**config.mk**
```make
export PLATFORM = asap7
export DESIGN_NAME = uart_send_tx
export DESIGN_NICKNAME = d
export VERILOG_FILES = /design/src/rtl/uart_send_pkg.sv /design/src/rtl/uart_baud_tick.sv /design/src/rtl/uart_send_tx.sv
export SDC_FILE = /design/constraint.sdc
export NUM_CORES = 1
export LEC_CHECK = 0
export BUFFER_PORTS_ARGS = -buffer_cell BUFx4_ASAP7_75t_R
export CAP_MARGIN = 20
export CORE_UTILIZATION = 34
export CORNER = BC
export DETAILED_ROUTE_END_ITERATION = 10
export GPL_TIMING_DRIVEN = 1
export HOLD_SLACK_MARGIN = 2.0
export PLACE_DENSITY = 0.58
export SYNTH_ARGS = -nofsm -noshare
export SYNTH_HDL_FRONTEND = slang
export SYNTH_SLANG_ARGS = --single-unit
```
**constraint.sdc**
```tcl
# times in ps, capacitances in fF
create_clock -name clk_sample -period 260 [get_ports clk_sample]
set_clock_uncertainty 15 [all_clocks]
set_input_delay 52 -clock clk_sample [delete_from_list [all_inputs] [get_ports clk_sample]]
set_output_delay 52 -clock clk_sample [all_outputs]
set_load 0.5 [all_outputs]
```
**src/rtl/uart_send_pkg.sv**
```systemverilog
// rtl/uart_send_pkg.sv - shared types and constants for the uart_send transmitter
package uart_send_pkg;

  localparam int   DEFAULT_DATA_BITS = 8;
  localparam logic TXD_IDLE          = 1'b1;

  typedef enum logic [2:0] {
    IDLE,
    ARM,
    START,
    DATA,
    PARITY,
    STOP
  } state_e;

endpackage

```
**src/rtl/uart_baud_tick.sv**
```systemverilog
// rtl/uart_baud_tick.sv - synchronise clk_baud and turn each rising edge into a one-cycle tick
module uart_baud_tick #(
  parameter int SYNC_STAGES = 2
) (
  input  logic clk_sample,
  input  logic rst,
  input  logic clk_baud,
  output logic baud_tick
);

  logic [SYNC_STAGES-1:0] sync_q;
  logic                   prev_q;

  // Reset low so a clk_baud already high at release is not mistaken for an edge.
  always_ff @(posedge clk_sample or negedge rst) begin
    if (!rst) begin
      sync_q <= '0;
      prev_q <= 1'b0;
    end else begin
      sync_q <= {sync_q[SYNC_STAGES-2:0], clk_baud};
      prev_q <= sync_q[SYNC_STAGES-1];
    end
  end

  assign baud_tick = sync_q[SYNC_STAGES-1] & ~prev_q;

endmodule

```
**src/rtl/uart_send_tx.sv**
```systemverilog
// rtl/uart_send_tx.sv - 8N1 UART transmitter on clk_sample; optional parity bit via UART_SEND_PARITY_EN
module uart_send_tx
  import uart_send_pkg::*;
#(
  parameter int DATA_BITS   = DEFAULT_DATA_BITS,
  parameter int STOP_BITS   = 1,
  parameter int SYNC_STAGES = 2
`ifdef UART_SEND_PARITY_EN
  , parameter bit PARITY_ODD = 1'b0
`endif
) (
  input  logic                 clk_sample,
  input  logic                 rst,
  input  logic                 clk_baud,
  input  logic [DATA_BITS-1:0] din,
  input  logic                 wrn,
  output logic                 txd,
  output logic                 send_over
);

  localparam int CNT_W = (DATA_BITS > 1) ? $clog2(DATA_BITS) : 1;

  logic                   baud_tick;
  logic [SYNC_STAGES-1:0] wrn_sync_q;
  logic                   wrn_prev_q;
  logic                   wr_fall;

  state_e                 state_q, state_d;
  logic [CNT_W-1:0]       bit_cnt_q, bit_cnt_d;
  logic                   stop_cnt_q, stop_cnt_d;
  logic [DATA_BITS-1:0]   shreg_q, shreg_d;
  logic                   txd_q, txd_d;
  logic                   send_over_q, send_over_d;
`ifdef UART_SEND_PARITY_EN
  logic                   parity_q, parity_d;
`endif

  uart_baud_tick #(
    .SYNC_STAGES (SYNC_STAGES)
  ) u_baud_tick (
    .clk_sample (clk_sample),
    .rst        (rst),
    .clk_baud   (clk_baud),
    .baud_tick  (baud_tick)
  );

  // wrn flops reset high, so a strobe already low at release reads as one falling edge.
  always_ff @(posedge clk_sample or negedge rst) begin
    if (!rst) begin
      wrn_sync_q <= '1;
      wrn_prev_q <= 1'b1;
    end else begin
      wrn_sync_q <= {wrn_sync_q[SYNC_STAGES-2:0], wrn};
      wrn_prev_q <= wrn_sync_q[SYNC_STAGES-1];
    end
  end

  assign wr_fall = wrn_prev_q & ~wrn_sync_q[SYNC_STAGES-1];

  always_ff @(posedge clk_sample or negedge rst) begin
    if (!rst) begin
      state_q     <= IDLE;
      bit_cnt_q   <= '0;
      stop_cnt_q  <= 1'b0;
      shreg_q     <= '0;
      txd_q       <= TXD_IDLE;
      send_over_q <= 1'b0;
`ifdef UART_SEND_PARITY_EN
      parity_q    <= 1'b0;
`endif
    end else begin
      state_q     <= state_d;
      bit_cnt_q   <= bit_cnt_d;
      stop_cnt_q  <= stop_cnt_d;
      shreg_q     <= shreg_d;
      txd_q       <= txd_d;
      send_over_q <= send_over_d;
`ifdef UART_SEND_PARITY_EN
      parity_q    <= parity_d;
`endif
    end
  end

  always_comb begin
    state_d     = state_q;
    bit_cnt_d   = bit_cnt_q;
    stop_cnt_d  = stop_cnt_q;
    shreg_d     = shreg_q;
    txd_d       = txd_q;
    send_over_d = 1'b0;
`ifdef UART_SEND_PARITY_EN
    parity_d    = parity_q;
`endif

    case (state_q)
      IDLE: begin
        txd_d = TXD_IDLE;
        if (wr_fall) begin
          shreg_d = din;
          state_d = ARM;
`ifdef UART_SEND_PARITY_EN
          parity_d = (^din) ^ PARITY_ODD;
`endif
        end
      end
      ARM: begin
        if (baud_tick) begin
          state_d = START;
          txd_d   = 1'b0;
        end
      end
      START: begin
        if (baud_tick) begin
          state_d   = DATA;
          txd_d     = shreg_q[0];
          bit_cnt_d = '0;
        end
      end
      DATA: begin
        if (baud_tick) begin
          if (32'(bit_cnt_q) < DATA_BITS - 1) begin
            shreg_d   = {1'b0, shreg_q[DATA_BITS-1:1]};
            txd_d     = shreg_q[1];
            bit_cnt_d = bit_cnt_q + 1'b1;
          end else begin
`ifdef UART_SEND_PARITY_EN
            state_d    = PARITY;
            txd_d      = parity_q;
`else
            state_d    = STOP;
            txd_d      = TXD_IDLE;
            stop_cnt_d = 1'b0;
`endif
          end
        end
      end
`ifdef UART_SEND_PARITY_EN
      PARITY: begin
        if (baud_tick) begin
          state_d    = STOP;
          txd_d      = TXD_IDLE;
          stop_cnt_d = 1'b0;
        end
      end
`endif
      STOP: begin
        if (baud_tick) begin
          if (32'(stop_cnt_q) + 1 < STOP_BITS) begin
            stop_cnt_d = 1'b1;
          end else begin
            state_d     = IDLE;
            send_over_d = 1'b1;
          end
        end
      end
      default: begin
        state_d = IDLE;
        txd_d   = TXD_IDLE;
      end
    endcase
  end

  assign txd       = txd_q;
  assign send_over = send_over_q;

endmodule

```
# Word-level counts from Yosys, hierarchy flattened
# Cells that the tools add are included.
# op_classes
mux	29
n_bitwise	5
n_reduce_logical	9
shifts	0
mul	0
n_lt_le_gt_ge	2
addsub	2
eq_ne	13
n_div	0
# ops
cell	count
$mux W3	10
$mux W8	3
$ne A2 B2 Y1 const B	9
$pmux W8 S2	1
$pmux W3 S5	1
$reduce_and A4 Y1	3
$mux W1	11
$reduce_and A7 Y1	1
$eq A3 B2 Y1 const B	2
$pmux W3 S2	1
$reduce_bool A2 Y1	3
$reduce_and A5 Y1	1
$pmux W1 S4	1
$add A3 B1 Y3 const B	1
$eq A3 B1 Y1 const B	1
$eq A3 B3 Y1 const B	1
$logic_not A3 Y1	1
$lt A3 B3 Y1 const B	1
$not A1 Y1	3
$add A1 B1 Y2 const B	1
$and A1 B1 Y1	2
$lt A2 B1 Y1 const B	1
$pmux W1 S2	1
# totals
latch_bits	0
out_inout_bits	2
register_bits	23
mem_bits_ro	0
n_memories	0
mem_bits_rw	0

# Depth between registers and ports, before layout
# Gate-level depths: netlist (run 1).
# logic_depth
word_depth	5
mapped_depth	9
ltp_nobuf	5

# By module
# From an unflattened synthesis (run 1), not the netlist that was laid out.
# unflattened
hier_cells	99
hier_area_um2	15.746
# modules_own_cells
mod	seq_area_each_um2	n_inst	area_per_inst_um2	cells_per_inst
uart_send_tx	7.203	1	14.303	92
uart_baud_tick	1.137	1	1.443	7

# Worst setup path before layout (run 1)
# OpenSTA, ideal clock, no wires.
# synth_timing
path_type	register to register
startpoint	register state_q[0]
endpoint	register shreg_q[1]
period_less_slack_ps	198.6
path_stages_with_launch	9
t_arrival_ps	169.0
required_time_ps	230.4
path_slack_ps	61.4
cell_sequence	DFFASRHQNx1 BUFx6f INVx5 AND3x2 BUFx6f AO221x1 BUFx6f BUFx12f OA21x2
# synth_between
elab_chain_cells	3
word_cells_on_any_way	8
classes_between	eq/ne (4); mux (1); reduce/logical (3)
# synth_rtl
element	line_no	rtl
start: declaration	uart_send_tx.sv:28	state_e state_q, state_d;
start signal: assignment	uart_send_tx.sv:72	state_q <= state_d;
$eq A3 B2 Y1 or $logic_not A3 Y1 (tied branches)	uart_send_tx.sv:95	case (state_q)
$ne A2 B2 Y1 (no line) or $reduce_bool A2 Y1 (tied branches)	n/a	
$reduce_and A4 Y1 (no line)	n/a	
end signal: assignment	uart_send_tx.sv:75	shreg_q <= shreg_d;
end: declaration	uart_send_tx.sv:31	logic [DATA_BITS-1:0] shreg_q, shreg_d;
# Several ways; a longest one is shown, not always the timed one.
# A chain may end at the register's enable or synchronous reset.

# Final worst setup path (run 1)
# layout_timing
startpoint	register state_q[1]
endpoint	register shreg_q[7]
# Same word-level chain as after synthesis.

==> results of run 1 <==
logic make-up (layout without fill, tap and decap cells):
family	after synthesis	count (layout)
other cells	1	22
buf+inv	19	34
simple gates	34	34
flops	22	22
compound gates	34	34
flip-flops by register name (all words and copies together), names as in the netlist:
register / count
bit_cnt_q: 3
shreg_q: 8
wrn_sync_q: 2
send_over: 1
u_baud_tick.prev_q: 1
state_q: 3
txd: 1
u_baud_tick.sync_q: 2
wrn_prev_q: 1
routing by layer:
| layer | track usage [%] | vias up | wire (um) |
|---|---|---|---|
| M1 | - | 414 | - |
| M2 | 9.38 | 565 | 99 |
| M3 | 8.19 | 49 | 123 |
| M4 | 1.61 | 14 | 23 |
| M5 | 1.91 | 0 | 11 |
| M6 | 0 | 0 | 0 |
| M7 | 0 | - | 0 |
power groups by stage:
stage	clock network, W	registers [W]	logic [W]
after global placement	0	0.000234	0.000265
after floorplan	0	0.000212	0.000303
after global routing	0.0000780	0.000234	0.000281
after detailed placement	0	0.000235	0.000268
after CTS	0.0000747	0.000231	0.000269
final	0.0000725	0.000231	0.000269
worst paths after layout:
kind	startpoint	slack, ps	endpoint
max in group asynchronous	rst	181	wrn_sync_q[1]
min reg2reg	u_baud_tick.sync_q[0]	17	u_baud_tick.sync_q[1]
max reg2reg	state_q[1]	36	shreg_q[7]
max	state_q[1]	36	shreg_q[7]
min in group asynchronous	rst	14	send_over
min	clk_baud	13	u_baud_tick.sync_q[0]
stage by stage:
stage          total power [W]  hold slack [ps]  instances  setup slack (ps)  util [%]
3_5_place_dp          0.000503             16.2        189              40.9      41.8
4_1_cts               0.000575             2.02        194              38.0      42.8
5_1_grt               0.000593             10.7        196              31.7      43.1
3_3_place_gp          0.000499             16.1        189              43.1      41.8
6_report              0.000572             13.0        196              35.9      43.1
2_1_floorplan         0.000514             11.2        131              61.4         -
layout make-up:
cell class	count	area (um^2)	share of cell area [%]
Clock buffer	4	0.394	1.94
Inverter	12	0.642	3.17
Multi-Input combinational cell	68	6.74	33.3
Sequential cell	22	8.34	41.2
Tap cell	50	1.46	7.20
Tie cell	22	0.962	4.75
Timing Repair Buffer	18	1.72	8.50
timing repair:
item                      in CTS  in global routing
hold endpoints to repair       1                  6
setup buffers                  0                  0
hold buffers                   1                  2
layout by cell type (no fill, tap or decap), drive strengths merged:
master / Yosys / routed
DFFASRHQN: 22 / 22
TIEHI: 1 / 22
BUF: 7 / 22
NAND2: 17 / 17
OA21: 16 / 16
INV: 12 / 12
AO21: 6 / 6
AND3: 6 / 6
OAI21: 5 / 5
OR3: 5 / 5
NOR2: 2 / 2
AOI21: 2 / 2
OR4: 2 / 2
OA211: 2 / 2
OR2: 1 / 1
AO221: 1 / 1
AND2: 1 / 1
AOI22: 1 / 1
OA22: 1 / 1
==> run summary, run 1 <==
FINISH
-----------------------------------------------------------------------------------------------------
Design area                                                                                 20.3 um^2
Fill cells                                                                                        256
Antenna diode instance count                                                                        0
Layout overhead on the synthesized area                                                         20.4%
Layout net count                                                                                  159
Layout cell share with drive strength beyond 1                                                  33.6%

TIMING
-----------------------------------------------------------------------------------------------------
Final period util                                                                               86.2%
Pin slew with the least headroom to its limit                                                 71.0 ps
Shortest period the worst path allows                                                          224 ps
Setup-failing EPs final                                                                             0
RSZ-0062 raised after global routing                                                            false
TNS Setup                                                                                        0 ps
Achievable Freq                                                                              4460 MHz
Worst slew slack as a fraction of its limit                                                     77.8%
Final Max Tran Viols                                                                                0
Final number of hold-violating endpoints                                                            0

POWER AND IR DROP
-----------------------------------------------------------------------------------------------------
Fraction of power spent switching nets                                                          38.3%
Power share of the combinational group                                                          47.0%
Sw power                                                                                   0.000219 W
Static Leak                                                                                   9.10 nW
Share of total power in sequential cells                                                        40.3%
Internal power                                                                             0.000353 W
Share of power burned in the clock network                                                      12.7%
Power Dens Cells                                                                         28200 nW/um^2
Max rail drop VDD                                                                             4070 uV

WORST SETUP PATH
-----------------------------------------------------------------------------------------------------
Crit path required time                                                                        270 ps
CP dominant cell by count                                                                     OAI21x1
Reg2reg path depth                                                                                  6
Peak per-stage delay on the critical path                                                       74 ps
Buffering stage count on the worst path with inverters included                                     1
Cells along the critical path                                                            OR2x2 > OAI21x1 > AO221x1 > BUFx3 > OR3x1 > OAI21x1
CP max FO                                                                                          16
Critical path depth                                                                                 6
Cell with the largest stage delay on the worst path                                       DFFASRHQNx1
Family with the most delay on the worst path                                               flip-flops
Critical path launch point type                                                                  flop
Arrival time at the worst endpoint                                                             234 ps
Critical setup path kind                                                                 flop to flop
Type of destination of the critical path                                                         flop

SYNTH
-----------------------------------------------------------------------------------------------------
Parity-gate share of the synthesized area counting xor and xnor cells                              0%
Synth top area share                                                                            49.6%
Area contributors post-synth                                                             DFFASRHQNx1 50%, OA21x2 9.7%, NAND2x1 8.3%, BUFx6f 4.3%, OAI21x1 3.5%
Cell type with the largest total area after synthesis                                     DFFASRHQNx1
Flip-flop and latch count after synthesis                                                          22
Main flop type after synthesis                                                            DFFASRHQNx1
Post-synth top cells                                                                     22 x DFFASRHQNx1, 16 x NAND2x1, 16 x OA21x2, 9 x INVx1, 6 x AO21x1
Average footprint of a synthesized cell                                                    0.153 um^2
Number of synthesis warnings                                                                        1
Main combinational cell family by area after synthesis                                   compound AO/OA/AOI/OAI gates
Mapped Area                                                                                 16.8 um^2
Part of the Yosys area used for sequential elements                                             49.6%
FFs w/ async S/R, synth                                                                          100%
Share of the synthesized area in compound gates (AO/OA/AOI/OAI)                                 21.7%
Instance count of the mapped netlist                                                              110
Simple-gate share of the synthesized area                                                       18.4%
Cell with the most instances after synthesis                                              DFFASRHQNx1
Post-synthesis share of cell area spent on full adders, half adders and majority gates             0%
Count of different cell masters after synthesis                                                    27

ROUTE
-----------------------------------------------------------------------------------------------------
Via count                                                                                        1042
WL per Instance                                                                               1.32 um
Detailed-routing iteration count for the pre-antenna-repair pass                                    2
Drt initial violations                                                                              4
Aggregate routed wire length                                                                   258 um
Residual DRC count                                                                                  0
Residual antenna-violating net count after detailed routing                                         0
Via count normalized by instance count                                                           5.32

CLOCKING
-----------------------------------------------------------------------------------------------------
Clock tree buffer depth                                                                             2
Count of clock tree sinks                                                                          22
Number of clock buffers inserted by TritonCTS                                                       3
Gates resized, CTS repair                                                                           0
Root buffer cell                                                                                BUFx2
Clock latency reported for the late side of the worst-skew pair                                 36 ps
Maximum level of the CTS H-tree                                                                     1
Clock transition at the registers of the reported paths                                         29 ps
CTS tree                                                                                        built

GLOBAL ROUTING
-----------------------------------------------------------------------------------------------------
Global-route wire length before repair                                                         436 um
GRT Overall Usage                                                                               4.30%
Sum of overflow across all layers after global routing                                              0
Via count of the first global-routing pass                                                       1037
Maximum number of pins on one net before global-route repair                                       23

DIE
-----------------------------------------------------------------------------------------------------
Top-Level Pins                                                                                     14
Initial standard-cell utilization of the core                                                   35.8%
Die span in y                                                                                 9.03 um
Core footprint                                                                              47.0 um^2
Die outline area                                                                            81.6 um^2
Total number of placement rows                                                                     25
Die W                                                                                         9.03 um

PLACED DESIGN
-----------------------------------------------------------------------------------------------------
HPWL Detailed                                                                                  193 um
Port buffer count                                                                                  13
Routability congestion estimate                                                                 0.486
Placed instance area                                                                        19.6 um^2

RUN STATUS
-----------------------------------------------------------------------------------------------------
Result of the run                                                                           completed

MIN PATH
-----------------------------------------------------------------------------------------------------
Worst hold path stage count                                                                         2
Worst hold-check path type                                                               primary input to flop

FLOW RUN
-----------------------------------------------------------------------------------------------------
Max-cap viol count                                                                                  0

No activity file was read; power rests on OpenSTA's default activity.
==> run 2: changes to the inputs <==
- CORE_ASPECT_RATIO: default -> 2
- clock period: 260 -> 227 ps (I/O delays scaled with it)
==> run summary, run 2 (synthesis results as in run 1) <==
POWER AND IR DROP
-------------------------------------------------------------------------------
Static Leak                                                             9.33 nW   was 9.10 nW
Power share of the combinational group                                    50.7%   was 47.0%
Internal power                                                       0.000402 W   was 0.000353 W
Fraction of power spent switching nets                                    39.0%   was 38.3%
Share of total power in sequential cells                                  39.1%   was 40.3%
Share of power burned in the clock network                                10.2%   was 12.7%
Power Dens Cells                                                   31200 nW/um^2   was 28200 nW/um^2
Pwr Total                                                            0.000659 W   was 0.000572 W
Sw power                                                             0.000257 W   was 0.000219 W
Max rail drop VDD                                                       7280 uV   was 4070 uV

WORST SETUP PATH
-------------------------------------------------------------------------------
Critical setup path kind                                           flop to flop   unchanged
Cell with the largest stage delay on the worst path                 DFFASRHQNx1   unchanged
Family with the most delay on the worst path                         flip-flops   unchanged
Peak per-stage delay on the critical path                                 68 ps   was 74 ps
Worst R2R Start                                                      state_q[1]   unchanged
Arrival time at the worst endpoint                                       221 ps   was 234 ps
Cells along the critical path                                      OR2x2 > OAI21x1 > AO221x1 > BUFx6f > OR3x1 > OAI21x1   was OR2x2 > OAI21x1 > AO221x1 > BUFx3 > OR3x1 > OAI21x1
CP dominant cell by count                                               OAI21x1   unchanged
Crit path required time                                                  234 ps   was 270 ps
CP max FO                                                                    16   unchanged
Critical path launch point type                                            flop   unchanged
Launching element of the worst setup path                            state_q[1]   unchanged
Register-to-Register Setup Slack                                          13 ps   was 36 ps
Type of destination of the critical path                                   flop   unchanged
Buffering stage count on the worst path with inverters included               1   unchanged

TIMING
-------------------------------------------------------------------------------
Worst slew slack as a fraction of its limit                               81.4%   was 77.8%
Final number of hold-violating endpoints                                      0   unchanged
Tightest hold margin                                                    6.94 ps   was 13.0 ps
Setup-failing EPs final                                                       0   unchanged
Achievable Freq                                                        4670 MHz   was 4460 MHz
RSZ-0062 raised after global routing                                      false   unchanged
Worst setup slack after layout                                          13.0 ps   was 35.9 ps
Final period util                                                         94.3%   was 86.2%
Shortest period the worst path allows                                    214 ps   was 224 ps
TNS Setup                                                                  0 ps   unchanged
Pin slew with the least headroom to its limit                           59.6 ps   was 71.0 ps
Final Max Tran Viols                                                          0   unchanged

CLOCKING
-------------------------------------------------------------------------------
Root buffer cell                                                          BUFx2   unchanged
Clock transition at the registers of the reported paths                   29 ps   about the same
Number of clock buffers inserted by TritonCTS                                 3   unchanged
CTS tree                                                                  built   unchanged
Clock latency reported for the late side of the worst-skew pair           35 ps   was 36 ps
Count of clock tree sinks                                                    22   unchanged
Maximum level of the CTS H-tree                                               1   unchanged
Clock tree buffer depth                                                       2   unchanged
Post-CTS setup buffers                                                        0   unchanged

DIE
-------------------------------------------------------------------------------
Total number of placement rows                                               36   was 25
Die span in y                                                           11.9 um   was 9.03 um
Die outline area                                                      83.3 um^2   was 81.6 um^2
Core footprint                                                        47.8 um^2   was 47.0 um^2
Die W                                                                   6.97 um   was 9.03 um
Initial standard-cell utilization of the core                             35.2%   was 35.8%
Top-Level Pins                                                               14   unchanged

RUN STATUS
-------------------------------------------------------------------------------
Result of the run                                                     completed   unchanged

ROUTE
-------------------------------------------------------------------------------
WL per Instance                                                         1.22 um   was 1.32 um
Via count                                                                  1060   was 1042
Aggregate routed wire length                                             270 um   was 258 um
Residual DRC count                                                            0   unchanged
Detailed-routing iteration count for the pre-antenna-repair pass              2   unchanged
Drt initial violations                                                        5   was 4
Residual antenna-violating net count after detailed routing                   0   unchanged
Via count normalized by instance count                                     4.80   was 5.32

GLOBAL ROUTING
-------------------------------------------------------------------------------
Global-route wire length before repair                                   457 um   was 436 um
GRT Overall Usage                                                         4.22%   was 4.30%
Sum of overflow across all layers after global routing                        0   unchanged
Via count of the first global-routing pass                                 1079   was 1037
Maximum number of pins on one net before global-route repair                 23   unchanged

PLACED DESIGN
-------------------------------------------------------------------------------
Placed instance area                                                  20.6 um^2   was 19.6 um^2
HPWL Detailed                                                            207 um   was 193 um
Port buffer count                                                            13   unchanged
Routability congestion estimate                                           0.501   was 0.486
Worst-case setup slack after placement                                  20.3 ps   was 40.9 ps

FINISH
-------------------------------------------------------------------------------
Commonest non-fill, non-tap cells in the layout                    22 x DFFASRHQNx1, 22 x TIEHIx1, 16 x NAND2x1, 16 x OA21x2, 13 x BUFx4   unchanged
Design area                                                           21.1 um^2   was 20.3 um^2
Layout cell share with drive strength beyond 1                            34.9%   was 33.6%
Layout net count                                                            162   was 159
Reg with most FFs                                                       shreg_q   unchanged
Layout overhead on the synthesized area                                   25.5%   was 20.4%
Antenna diode instance count                                                  0   unchanged
Top flop regs                                                      shreg_q x8, bit_cnt_q x3, state_q x3   unchanged
Max reg flops                                                                 8   unchanged

MIN PATH
-------------------------------------------------------------------------------
Worst hold-check path type                                         primary input to flop   unchanged
Launch point of the worst hold path                                         wrn   was clk_baud

FLOW RUN
-------------------------------------------------------------------------------
Max-cap viol count                                                            0   unchanged

[run 2: layer usage]
layer	routed length (um)	share of wire, %	vias to the layer above	GRT usage, %
M1	-	-	420	-
M2	94	35	605	7.54
M3	149	55	26	9.84
M4	11	4.1	9	1.14
M5	13	4.8	0	1.82
M6	0	0	0	0
M7	0	0	-	0
[run 2: power by group through the flow]
| stage | combinational (W) | clock [W] | sequential [W] |
|---|---|---|---|
| after CTS | 0.000335 | 0.0000694 | 0.000258 |
| final | 0.000334 | 0.0000673 | 0.000257 |
| after global routing | 0.000350 | 0.0000725 | 0.000262 |
| after floorplan | 0.000347 | 0 | 0.000242 |
| after global placement | 0.000331 | 0 | 0.000260 |
| after detailed placement | 0.000333 | 0 | 0.000262 |
[run 2: worst paths after layout]
check	to	cells after the start
setup / recovery	shreg_q[7]	6
hold / removal	wrn_sync_q[0]	2
setup reg to reg	shreg_q[7]	6
hold reg to reg	u_baud_tick.sync_q[1]	1
max in group asynchronous	wrn_sync_q[1]	2
min in group asynchronous	shreg_q[4]	2
[run 2: through the flow]
step           util [%]  instances
2_1_floorplan         -        131
3_3_place_gp       43.1        214
3_5_place_dp       43.1        214
4_1_cts            44.2        221
5_1_grt            44.2        221
6_report           44.2        221
[run 2: area by class of cell]
cell class / instances / area [um^2]
fillers: 269 / 26.7
flip-flops and latches: 22 / 8.34
multi-input cells: 68 / 6.74
well taps: 72 / 2.10
repair buffers: 21 / 2.04
tie cells: 22 / 0.962
inverters: 12 / 0.642
clock buffers: 3 / 0.219
clock inverters: 1 / 0.0729
[run 2: timing repair]
item / in CTS / in global routing
hold buffers: 3 / 0
gates resized for setup: 0 / 0
endpoints found under the hold margin: 20 / 0
==> run 3: changes to the inputs <==
- CORE_ASPECT_RATIO: 2 -> 1.75
- CORE_MARGIN: default -> 3
==> run summary, run 3 (synthesis results as in run 1) <==
TIMING
-------------------------------------------------------------------------------
Final period util                                                         92.2%   was 94.3%
Pin slew with the least headroom to its limit                           54.4 ps   was 59.6 ps
Worst slew slack as a fraction of its limit                               83.0%   was 81.4%
Final Max Tran Viols                                                          0   unchanged
Setup-failing EPs final                                                       0   unchanged
Final number of hold-violating endpoints                                      0   unchanged
Achievable Freq                                                        4780 MHz   was 4670 MHz
TNS Setup                                                                  0 ps   unchanged
Shortest period the worst path allows                                    209 ps   was 214 ps
RSZ-0062 raised after global routing                                      false   unchanged

CLOCKING
-------------------------------------------------------------------------------
Count of clock tree sinks                                                    22   unchanged
Post-CTS setup buffers                                                        0   unchanged
Post-cts hold buffer count                                                    3   unchanged
Maximum level of the CTS H-tree                                               1   unchanged
Gates resized, CTS repair                                                     0   unchanged
Clock transition at the registers of the reported paths                   29 ps   about the same
Root buffer cell                                                          BUFx2   unchanged
Number of clock buffers inserted by TritonCTS                                 3   unchanged
Clock latency reported for the late side of the worst-skew pair           35 ps   about the same
CTS tree                                                                  built   unchanged
Clock tree buffer depth                                                       2   unchanged

POWER AND IR DROP
-------------------------------------------------------------------------------
Pwr Total                                                            0.000674 W   was 0.000659 W
Max rail drop VDD                                                       9890 uV   was 7280 uV
Power Dens Cells                                                   32000 nW/um^2   was 31200 nW/um^2
Static Leak                                                             9.43 nW   was 9.33 nW

DIE
-------------------------------------------------------------------------------
Die W                                                                   11.3 um   was 6.97 um
Die span in y                                                           15.3 um   was 11.9 um
Die outline area                                                       173 um^2   was 83.3 um^2
Initial standard-cell utilization of the core                             35.7%   was 35.2%
Total number of placement rows                                               33   was 36
Top-Level Pins                                                               14   unchanged
Core footprint                                                        47.2 um^2   was 47.8 um^2

FINISH
-------------------------------------------------------------------------------
Commonest non-fill, non-tap cells in the layout                    22 x DFFASRHQNx1, 22 x TIEHIx1, 16 x NAND2x1, 16 x OA21x2, 13 x BUFx4   unchanged
Reg with most FFs                                                       shreg_q   unchanged
Top flop regs                                                      shreg_q x8, bit_cnt_q x3, state_q x3   unchanged
Utilization after layout                                                  44.6%   was 44.2%
Max reg flops                                                                 8   unchanged
Layout overhead on the synthesized area                                   25.0%   was 25.5%
Layout net count                                                            162   unchanged
Layout cell share with drive strength beyond 1                            34.9%   unchanged
Antenna diode instance count                                                  0   unchanged

GLOBAL ROUTING
-------------------------------------------------------------------------------
Fraction of M2 tracks used by global routing                              3.84%   was 7.54%
Maximum number of pins on one net before global-route repair                 23   unchanged
Most used routing layer                                                      M3   unchanged
Global-route wire length before repair                                   476 um   was 457 um
GR Util M3                                                                4.24%   was 9.84%
GRT Overall Usage                                                         2.15%   was 4.22%
Sum of overflow across all layers after global routing                        0   unchanged
Via count of the first global-routing pass                                 1040   was 1079
Global routing M4 resource utilization                                    1.18%   was 1.14%

ROUTE
-------------------------------------------------------------------------------
Via count normalized by instance count                                     4.85   was 4.80
Residual DRC count                                                            0   unchanged
Via count                                                                  1042   was 1060
Drt initial violations                                                       11   was 5
Detailed-routing iteration count for the pre-antenna-repair pass              2   unchanged
Residual antenna-violating net count after detailed routing                   0   unchanged
Aggregate routed wire length                                             289 um   was 270 um
WL per Instance                                                         1.34 um   was 1.22 um

FLOW RUN
-------------------------------------------------------------------------------
Max-cap viol count                                                            0   unchanged

WORST SETUP PATH
-------------------------------------------------------------------------------
Cells along the critical path                                      OR2x2 > OAI21x1 > AO221x1 > BUFx6f > OR3x1 > OAI21x1   unchanged
Register-to-Register Setup Slack                                          18 ps   was 13 ps
Cell with the largest stage delay on the worst path                 DFFASRHQNx1   unchanged
CP dominant cell by count                                               OAI21x1   unchanged
Peak per-stage delay on the critical path                                 66 ps   was 68 ps
Crit path required time                                                  235 ps   was 234 ps
CP max FO                                                                    16   unchanged
Reg2reg path depth                                                            6   unchanged
Critical path launch point type                                            flop   unchanged
Critical setup path kind                                           flop to flop   unchanged
Arrival time at the worst endpoint                                       217 ps   was 221 ps
Type of destination of the critical path                                   flop   unchanged

RUN STATUS
-------------------------------------------------------------------------------
Result of the run                                                     completed   unchanged

PLACED DESIGN
-------------------------------------------------------------------------------
Routability congestion estimate                                           0.470   was 0.501
Port buffer count                                                            13   unchanged
HPWL Detailed                                                            233 um   was 207 um

MIN PATH
-------------------------------------------------------------------------------
Worst hold path stage count                                                   2   unchanged
Worst hold-check path type                                         primary input to flop   unchanged

## run 3: changes by cell type in the layout (fill, tap and decap cells not counted)
cell / delta
BUFx8: +1
INVx3: -1
## run 3: final timing paths
path                          startpoint            end
min reg2reg                wrn_sync_q[0]  wrn_sync_q[1]
max in group asynchronous            rst            txd
max reg2reg                   state_q[1]     shreg_q[7]
max                           state_q[1]     shreg_q[7]
min                                  wrn  wrn_sync_q[0]
min in group asynchronous            rst     state_q[0]
## run 3: report_power, final
group	total (W)	internal, W	switching [W]
clock network	0.0000824	0.0000379	0.0000445
logic	0.000336	0.000179	0.000158
registers	0.000255	0.000203	0.0000524
total	0.000674	0.000419	0.000255
## run 3: layout make-up
cell class | instances | area [um^2]
clock buffers | 4 | 0.394
inverters | 12 | 0.642
flip-flops and latches | 22 | 8.34
tie cells | 22 | 0.962
well taps | 66 | 1.92
multi-input cells | 68 | 6.74
repair buffers | 21 | 2.04
fillers | 259 | 26.1
## run 3: stage by stage
step                hold slack, ps  worst slack [ps]  cell area, um^2  instances
CTS                           6.61              19.6             21.0        215
floorplan                     4.61              28.4             17.7        131
global route                  5.76              15.1             21.0        215
global placement              16.2              26.0             20.4        208
detailed placement            17.0              23.8             20.4        208
finish                        6.38              17.6             21.0        215
## run 3: per-layer routing
layer  routed length, um  vias up
M1                     -      420
M2                    94      583
M3                   147       27
M4                    23       12
M5                    23        0
M6                     0        0
M7                     0        -
## run 3: worst max-delay path: cells and delay by family, from the launching register on
family	cells	cell delay [ps]
AND/OR/NAND/NOR	2	51
buffers and inverters	1	20
flip-flops	1	66
AO/OA/AOI/OAI	3	42
